$ cat src/rtl/qsfp_i2c_mon_pkg.sv
// Shared encodings for the QSFP I2C bus monitor: event types and FSM states,
// also used by the ILA/register decode.
package qsfp_i2c_mon_pkg;

    typedef enum logic [2:0] {
        EVT_START   = 3'd0,
        EVT_RSTART  = 3'd1,
        EVT_STOP    = 3'd2,
        EVT_BYTE    = 3'd3,
        EVT_TIMEOUT = 3'd4
    } evt_type_e;

    typedef enum logic [1:0] {
        ST_IDLE  = 2'd0,
        ST_SHIFT = 2'd1,
        ST_ACK   = 2'd2
    } mon_state_e;

    localparam int BYTE_BITS = 8;

endpackage

$ cat src/rtl/i2c_line_filter.sv
// Metastability synchronizer followed by a glitch filter for one I2C line.
// The filtered output idles high and only follows a run of FILTER_LEN new samples.
module i2c_line_filter #(
    parameter int SYNC_STAGES = 2,
    parameter int FILTER_LEN  = 3
) (
    input  logic clk,
    input  logic rst_n,
    input  logic din,
    output logic dout
);

    localparam int CW = (FILTER_LEN > 1) ? $clog2(FILTER_LEN) : 1;
    localparam logic [CW-1:0] CNT_LAST = CW'(FILTER_LEN - 1);

    logic [SYNC_STAGES-1:0] sync;
    logic [CW-1:0]          run_cnt;
    logic                   sample;

    assign sample = sync[SYNC_STAGES-1];

    always_ff @(posedge clk) begin
        if (!rst_n) begin
            sync <= '1;
        end else begin
            sync <= {sync[SYNC_STAGES-2:0], din};
        end
    end

    // Any sample agreeing with the current output restarts the run.
    always_ff @(posedge clk) begin
        if (!rst_n) begin
            dout    <= 1'b1;
            run_cnt <= '0;
        end else if (sample == dout) begin
            run_cnt <= '0;
        end else if (run_cnt == CNT_LAST) begin
            dout    <= sample;
            run_cnt <= '0;
        end else begin
            run_cnt <= run_cnt + 1'b1;
        end
    end

endmodule

$ cat src/rtl/qsfp_i2c_bus_monitor.sv
// Passive QSFP management-bus I2C observer: decodes START/RSTART/STOP/BYTE/TIMEOUT
// into a registered one-cycle event stream and keeps saturating statistics.
module qsfp_i2c_bus_monitor
    import qsfp_i2c_mon_pkg::*;
#(
    parameter int SYNC_STAGES = 2,
    parameter int FILTER_LEN  = 3,
    parameter int TIMEOUT_CYC = 100000,
    parameter int CNT_WIDTH   = 16
) (
    input  logic                 s_axi_aclk,
    input  logic                 s_axi_aresetn,
    input  logic                 sda_i,
    input  logic                 scl_i,
    input  logic                 clr_cnt,
    output logic                 evt_valid,
    output logic [2:0]           evt_type,
    output logic [7:0]           evt_byte,
    output logic                 evt_ack,
    output logic                 evt_first,
    output logic                 bus_busy,
    output logic [CNT_WIDTH-1:0] byte_cnt,
    output logic [CNT_WIDTH-1:0] nack_cnt,
    output logic [CNT_WIDTH-1:0] err_cnt
);

    localparam int TW = $clog2(TIMEOUT_CYC + 1);
    localparam logic [TW-1:0] TO_LAST = TW'(TIMEOUT_CYC - 1);

    logic          scl;
    logic          sda;
    logic          scl_q;
    logic          sda_q;
    logic          start_cond;
    logic          stop_cond;
    logic          scl_rise;
    logic          timeout_hit;

    mon_state_e    state;
    mon_state_e    state_next;
    logic [3:0]    bit_cnt;
    logic [7:0]    shreg;
    logic          first_flag;
    logic [TW-1:0] to_cnt;

    logic          evt_valid_d;
    evt_type_e     evt_type_d;
    logic [7:0]    evt_byte_d;
    logic          evt_ack_d;
    logic          evt_first_d;
    logic          byte_inc;
    logic          nack_inc;
    logic          err_inc;

    i2c_line_filter #(
        .SYNC_STAGES (SYNC_STAGES),
        .FILTER_LEN  (FILTER_LEN)
    ) u_scl_filter (
        .clk   (s_axi_aclk),
        .rst_n (s_axi_aresetn),
        .din   (scl_i),
        .dout  (scl)
    );

    i2c_line_filter #(
        .SYNC_STAGES (SYNC_STAGES),
        .FILTER_LEN  (FILTER_LEN)
    ) u_sda_filter (
        .clk   (s_axi_aclk),
        .rst_n (s_axi_aresetn),
        .din   (sda_i),
        .dout  (sda)
    );

    always_ff @(posedge s_axi_aclk) begin
        if (!s_axi_aresetn) begin
            scl_q <= 1'b1;
            sda_q <= 1'b1;
        end else begin
            scl_q <= scl;
            sda_q <= sda;
        end
    end

    // Requiring SCL high in both cycles makes simultaneous SCL/SDA changes plain clock edges.
    assign start_cond  = scl && scl_q && sda_q && !sda;
    assign stop_cond   = scl && scl_q && !sda_q && sda;
    assign scl_rise    = scl && !scl_q;
    assign timeout_hit = (state != ST_IDLE) && !scl && (to_cnt == TO_LAST);
    assign bus_busy    = (state != ST_IDLE);

    always_ff @(posedge s_axi_aclk) begin
        if (!s_axi_aresetn) begin
            state <= ST_IDLE;
        end else begin
            state <= state_next;
        end
    end

    always_comb begin
        state_next = state;
        unique case (state)
            ST_IDLE: begin
                if (start_cond) state_next = ST_SHIFT;
            end
            ST_SHIFT, ST_ACK: begin
                if (stop_cond) begin
                    state_next = ST_IDLE;
                end else if (start_cond) begin
                    state_next = ST_SHIFT;
                end else if (timeout_hit) begin
                    state_next = ST_IDLE;
                end else if (scl_rise) begin
                    if (state == ST_ACK) begin
                        state_next = ST_SHIFT;
                    end else if (bit_cnt == 4'(BYTE_BITS - 1)) begin
                        state_next = ST_ACK;
                    end
                end
            end
            default: state_next = ST_IDLE;
        endcase
    end

    always_comb begin
        evt_valid_d = 1'b0;
        evt_type_d  = EVT_START;
        evt_byte_d  = '0;
        evt_ack_d   = 1'b0;
        evt_first_d = 1'b0;
        byte_inc    = 1'b0;
        nack_inc    = 1'b0;
        err_inc     = 1'b0;
        if (stop_cond) begin
            evt_valid_d = 1'b1;
            evt_type_d  = EVT_STOP;
            err_inc     = (state != ST_IDLE) && ((bit_cnt != 4'd0) || (state == ST_ACK));
        end else if (start_cond) begin
            evt_valid_d = 1'b1;
            evt_type_d  = (state == ST_IDLE) ? EVT_START : EVT_RSTART;
            evt_first_d = 1'b1;
            err_inc     = (state != ST_IDLE) && (bit_cnt != 4'd0);
        end else if (timeout_hit) begin
            evt_valid_d = 1'b1;
            evt_type_d  = EVT_TIMEOUT;
            err_inc     = 1'b1;
        end else if ((state == ST_ACK) && scl_rise) begin
            evt_valid_d = 1'b1;
            evt_type_d  = EVT_BYTE;
            evt_byte_d  = shreg;
            evt_ack_d   = !sda;
            evt_first_d = first_flag;
            byte_inc    = 1'b1;
            nack_inc    = sda;
        end
    end

    // Shift register, bit counter, address-byte flag and SCL-low watchdog.
    always_ff @(posedge s_axi_aclk) begin
        if (!s_axi_aresetn) begin
            bit_cnt    <= '0;
            shreg      <= '0;
            first_flag <= 1'b0;
            to_cnt     <= '0;
        end else begin
            to_cnt <= ((state != ST_IDLE) && !scl && !timeout_hit) ? to_cnt + 1'b1 : '0;
            if (start_cond) begin
                bit_cnt    <= '0;
                first_flag <= 1'b1;
            end else if (stop_cond || timeout_hit) begin
                bit_cnt <= '0;
            end else if (scl_rise) begin
                if (state == ST_SHIFT) begin
                    shreg   <= {shreg[6:0], sda};
                    bit_cnt <= bit_cnt + 1'b1;
                end else if (state == ST_ACK) begin
                    bit_cnt    <= '0;
                    first_flag <= 1'b0;
                end
            end
        end
    end

    always_ff @(posedge s_axi_aclk) begin
        if (!s_axi_aresetn) begin
            evt_valid <= 1'b0;
            evt_type  <= '0;
            evt_byte  <= '0;
            evt_ack   <= 1'b0;
            evt_first <= 1'b0;
        end else begin
            evt_valid <= evt_valid_d;
            evt_type  <= evt_type_d;
            evt_byte  <= evt_byte_d;
            evt_ack   <= evt_ack_d;
            evt_first <= evt_first_d;
        end
    end

    // Clear has priority over a coincident increment.
    always_ff @(posedge s_axi_aclk) begin
        if (!s_axi_aresetn || clr_cnt) begin
            byte_cnt <= '0;
            nack_cnt <= '0;
            err_cnt  <= '0;
        end else begin
            if (byte_inc && (byte_cnt != '1)) byte_cnt <= byte_cnt + 1'b1;
            if (nack_inc && (nack_cnt != '1)) nack_cnt <= nack_cnt + 1'b1;
            if (err_inc && (err_cnt != '1))   err_cnt  <= err_cnt + 1'b1;
        end
    end

endmodule

$ cat config.mk
export PLATFORM = ihp-sg13g2
export DESIGN_NAME = qsfp_i2c_bus_monitor
export DESIGN_NICKNAME = d
export VERILOG_FILES = /design/src/rtl/qsfp_i2c_mon_pkg.sv /design/src/rtl/i2c_line_filter.sv /design/src/rtl/qsfp_i2c_bus_monitor.sv
export SDC_FILE = /design/constraint.sdc
export NUM_CORES = 1
export LEC_CHECK = 0
export ABC_AREA = 0
export BUFFER_PORTS_ARGS = -buffer_cell sg13g2_buf_2
export CORE_ASPECT_RATIO = 0.5
export CORE_UTILIZATION = 40
export DETAILED_ROUTE_END_ITERATION = 10
export GPL_ROUTABILITY_DRIVEN = 0
export PLACE_DENSITY = 0.64
export RECOVER_POWER = 100
export SLEW_MARGIN = 20
export SYNTH_ARGS = -nofsm -noshare
export SYNTH_HDL_FRONTEND = slang
export SYNTH_SLANG_ARGS = --single-unit
$ cat constraint.sdc
create_clock -name s_axi_aclk -period 1.5 [get_ports s_axi_aclk]
set_input_delay 0.45 -clock s_axi_aclk [delete_from_list [all_inputs] [get_ports s_axi_aclk]]
set_output_delay 0.45 -clock s_axi_aclk [all_outputs]
set_load 0.02 [all_outputs]
### Word level (Yosys, flattened, before mapping)

Cells that the tools add are included.

* register bits: 106
* input bits: 5
* output and inout port bits: 63
* logic and storage cells: 131

* add/sub/neg operators: 7
* equality and inequality tests: 16
* mux-type cells: 37
* bitwise operators: 6
* reductions and logical operators: 43

Operators with widths (number)
* $add A16 B1 Y16 const B: 3
* $ne A16 B16 Y1 const B: 3
* $mux W1: 23
* $mux W2: 9
* $add A17 B1 Y17 const B: 1
* $eq A17 B17 Y1 const B: 1
* $logic_and A1 B1 Y1: 15
* $reduce_or A3 Y1: 3
* $mux W4: 2
* $reduce_and A2 Y1: 4
* $reduce_and A4 Y1: 2
* $reduce_bool A2 Y1: 4
* $eq A2 B2 Y1 const B: 3
* $logic_not A1 Y1: 6
* $mux W3: 2
* $ne A2 B2 Y1 const B: 3
* $ne A6 B6 Y1 const B: 1
* $not A1 Y1: 6
* $ne A5 B5 Y1 const B: 1
* $reduce_or A5 Y1: 1
* $add A2 B1 Y2 const B: 2
* $add A4 B1 Y4 const B: 1
* $eq A4 B3 Y1 const B: 1
* $pmux W2 S2: 1
* other kinds (7): 11

### Depth between registers and ports, before layout

* depth after elaboration: 8
* depth in mapped cells: 10
* depth with buffers taken out: 7

### Modules after synthesis

Synthesis repeated with hierarchy kept, for this count alone.

* cell total of the unflattened synthesis: 576
* area, all modules: 9901.0 um2

By module, submodules not included
* qsfp_i2c_bus_monitor: times used 1, cells an instance 542, area each 9168.0 um2
* i2c_line_filter: times used 2, cells an instance 17, area each 366.5 um2

### Worst setup path after synthesis

Ideal clock, no wire load.

* kind: flip-flop to flip-flop
* from: register to_cnt[0]
* to: register err_cnt[3]
* setup time: 122 ps
* data arrival time: 1183 ps
* data required time: 1378 ps
* slack: 195 ps
* stages on the path, launching flop included: 8
* buffers on the path: 1
* period minus slack after synthesis: 1305 ps
* path through: dfrbpq_1 > and4_2 > and2_2 > buf_8 > nand4_1 > a21oi_1 > and4_1 > mux2_1

* longest elaborated chain between the ends: 6

RTL lines
* start, declared: RTL line qsfp_i2c_bus_monitor.sv:44 `logic [TW-1:0] to_cnt;`
* start signal, assigned: RTL line qsfp_i2c_bus_monitor.sv:166 `to_cnt <= ((state != ST_IDLE) && !scl && !timeout_hit) ? to_cnt + 1'b1 : '0;`
* $eq A17 B17 Y1: RTL line qsfp_i2c_bus_monitor.sv:89 `assign timeout_hit = (state != ST_IDLE) && !scl && (to_cnt == TO_LAST);`
* $logic_and A1 B1 Y1: RTL line qsfp_i2c_bus_monitor.sv:89
* $mux W1: RTL line qsfp_i2c_bus_monitor.sv:143 `end else if (timeout_hit) begin`
* $mux W1: RTL line qsfp_i2c_bus_monitor.sv:138 `end else if (start_cond) begin`
* $mux W1: RTL line qsfp_i2c_bus_monitor.sv:134 `if (stop_cond) begin`
* $logic_and A1 B1 Y1: RTL line qsfp_i2c_bus_monitor.sv:209 `if (err_inc && (err_cnt != '1)) err_cnt <= err_cnt + 1'b1;`
* end signal, assigned: RTL line qsfp_i2c_bus_monitor.sv:209
* end, declared: RTL line qsfp_i2c_bus_monitor.sv:24 `output logic [CNT_WIDTH-1:0] err_cnt`

No other way between the ends.
A chain may end at the register's enable or synchronous reset.

### Worst setup path in the final report

* from: register to_cnt[0]
* to: register err_cnt[14]

The elaborated chain is that of the path after synthesis.

==> impl_results.md <==
* Sw Pwr at 0.882 mW
* Top post-synthesis cells by area: dfrbpq_1 55%, nor2_1 6.9%, xnor2_1 4.6%, a21oi_1 3.7%, nand2_1 2.9%
* Mapped cell area at 9390 um2
* PwrDens at around 550 nW/um2
* Slew @ Worst Pin at between 0.2 and 0.3 ns
* Critical Path RT at roughly 1.7 ns
* Diode count at 0
* Clock power share at 38.4%
* Tap cells at 0
* Metal3 wire len at 6910 um
* #FFs+latches synth at around 110
* Drt first pass iters at 4
* Combinational share of power at under 10%
* Worst slack at placement at between 0.04 and 0.05 ns
* Post-synth top area share at between 50% and 60%
* WL Metal2 at 8490 um
* DR WL/cell at slightly above 20 um
* Dominant synthesized flop cell: dfrbpq_1
* Highest routed layer: Metal4
* Maximum clock frequency at 702 MHz
* Final setup viols at 0
* Reported leakage power at around 750 nW
* Final Hold Vio Count at 0
* Minimum clock period after layout at between 1 and 1.5 ns
* Mean Syn Cell Area at ~17 um2
* Worst-path clk slew at about 0.030 ns
* Clock sink total at between 100 and 150
* Port buffer count at between 60 and 70
* Clock buffer depth at 2
* Power Total at approximately 6.3 mW
* Top cell type by total area after synthesis: dfrbpq_1
* Sequential element share of the synthesized area at 55.3%
* Final period util at approximately 95%
* Vias at 3967
* Max-slew headroom at approximately 89%
* Placeable Area at ~23000 um2
* Final #Nets at roughly 760
* Sw frac at between 10% and 20%
* Worst setup SP type: register
* Failing checks: max-fanout violations
* Num CTS Buffers at 17
* Fin cells at 758
* Part of the power in registers at 60.3%
* Unrepaired setup endpoints after global routing: true
* Max FO, Critical Path at 5
* Global route overflow at 0
* Pins Over Slew Limit at 0
* Dpl hpwl at around 12000 um
* Hold Crit Class: register to register
* Simple-gate share of the synthesized area at between 20% and 30%
* Crit path DAT at between 1.5 and 2 ns
* Area of the multi-input gates at approximately 3700 um2
* I/O pin cnt at 68
* Main combinational cell family by area after synthesis: simple AND/OR/NAND/NOR gates
* Max-fanout violation count at 1
* Detailed Route Iter0 Violations at between 150 and 200
* Placed Cells incl. Taps at roughly 730
* Chip width at about 250 um
* Hold buffer count at CTS at 0
* Largest net degree at the start of global routing at 17
* Fraction of layout cells with a size suffix above 1 at under 10%
* VDD IR max at 0.00574 V
* Mux share of post-synthesis cell area at under 10%
* Vias in the first global route at 4125
* Max Cap Viol at 0
* Syn-to-layout area delta at 23.0%
* Status: finished, violations left
* Compound-cell area share of the yosys netlist at under 10%
* Min setup slack post-route at about 0.076 ns
* XOR/XNOR Fraction of Synth Area at about 7.3%
* Final WL at around 16000 um
* Setup Skew at between 0.004 and 0.005 ns
* DR vias/cell at about 5.2
* CTS tree: done
* Drc violations at 0
* # fillers at approximately 1300
* Setup TNS at 0 ns
* Initial core utilization at about 41%
* Global-route wire length before repair at between 20000 and 30000 um
* Yosys cell types at 37
* DIE AREA at around 36000 um2
* Initial antenna violation count at 0
* Clock latency at the later pin of the worst-skew pair at about 0.30 ns
* Pint at approximately 5.4 mW
* Metal4 wire length at roughly 190 um
* Clk root buf: buf_8
* Register Area at about 5200 um2
* CP Capture Type: register
* H-tree depth at 4
* Post-DRT Antenna Nets at 0
* Die H at ~140 um
* Setup CP Type: register to register
* Total GRT Usage at approximately 6.0%
* Post-Syn Instances at ~540
* Row count at 28
* Synth warnings at 1
[final timing paths]
check | start | slack (ns) | depth (start not counted) | endpoint
setup / recovery | to_cnt[0]$_SDFF_PN0_ | 0.08 | 10 | err_cnt[14]$_SDFFE_PP0P_
hold / removal | u_sda_filter.sync[0]$_SDFF_PN1_ | 0.27 | 1 | u_sda_filter.sync[1]$_SDFF_PN1_
setup reg to reg | to_cnt[0]$_SDFF_PN0_ | 0.08 | 10 | err_cnt[14]$_SDFFE_PP0P_
hold reg to reg | u_sda_filter.sync[0]$_SDFF_PN1_ | 0.27 | 1 | u_sda_filter.sync[1]$_SDFF_PN1_
[worst max-delay path: stages, from the launching register on]
cell and delay, ns:
dfrbpq_1 0.22, and4_2 0.20, and2_2 0.14, nand4_1 0.13, buf_1 0.11, buf_2 0.10, buf_1 0.07, buf_1 0.06
nand2_1 0.05, nand2_1 0.07, mux2_1 0.14
[cell usage in the layout, fill, tap and decap left out, types with 4 or more instances in the layout]
cell type and instances:
dfrbpq_1 106, tiehi 106, buf_1 104, nor2_1 90, a21oi_1 38, nand2_1 36, inv_1 30, xnor2_1 30
nand3_1 26, and2_1 21, o21ai_1 21, and4_1 17, xor2_1 17, nor3_1 16, buf_16 16, nand2b_1 14
buf_2 10, nor2b_1 9, nand4_1 8, mux2_1 6, and3_1 4, a21o_1 4
[per-layer routing]
| layer | up-vias | GRT usage [%] |
|---|---|---|
| Metal1 | 2206 | - |
| Metal2 | 1719 | 14.8 |
| Metal5 | - | 0 |
| Metal4 | 0 | 0 |
| Metal3 | 42 | 9.80 |
[kinds of logic after synthesis]
family                    Yosys count
other                               1
DFF                               106
and+or+nand+nor                   256
muxes                               6
AOI/OAI and AO/OA                  71
xor gates and xnor gates           47
buffers and inverters              54
[synth_stat cells, drive strengths merged, types with 14 or more instances]
library cell / instances
inv: 25
buf: 29
o21ai: 21
xor2: 17
nand2b: 14
dfrbpq: 106
nor2: 90
nand2: 37
nor3: 16
xnor2: 30
and2: 22
and4: 18
nand3: 26
a21oi: 40
[layout make-up]
class	count	area share [%]
Clock buffer	17	6.49
Clock inverter	6	0.283
Inverter	25	1.23
Multi-Input combinational cell	380	32.4
Sequential cell	106	45.0
Tie cell	106	6.66
Timing Repair Buffer	118	7.98
[flip-flops by register name, indices dropped and copies added (netlist names), 2 cells and up]
signal	flops
u_scl_filter.sync	2
byte_cnt	16
bit_cnt	4
evt_type	3
evt_byte	8
state	2
shreg	8
u_sda_filter.run_cnt	2
u_sda_filter.sync	2
nack_cnt	16
to_cnt	17
err_cnt	16
u_scl_filter.run_cnt	2
[power groups by stage]
stage	clock, mW	sequential [mW]	combinational (mW)
final	2.43	3.81	0.0815
after global routing	2.61	3.81	0.0946
after CTS	2.50	3.81	0.0797
after detailed placement	0	3.85	0.0793
after global placement	0	3.85	0.0792
after floorplan	0	3.84	0.0547
[metrics by stage]
stage                     util (%)  hold slack, ns  cell area [um2]
after detailed placement      47.3           0.265            10800
after CTS                     50.7           0.275            11600
after floorplan                  -           0.253            10100
after global routing          50.5           0.287            11500
after global placement        47.3           0.265            10800
final                         50.5           0.270            11500
[timing repair]
action / CTS / global route
setup buffers: 0 / 6
gates resized for setup: 0 / 4
setup endpoints to repair: 0 / 21
(Power assumes the default switching activity.)
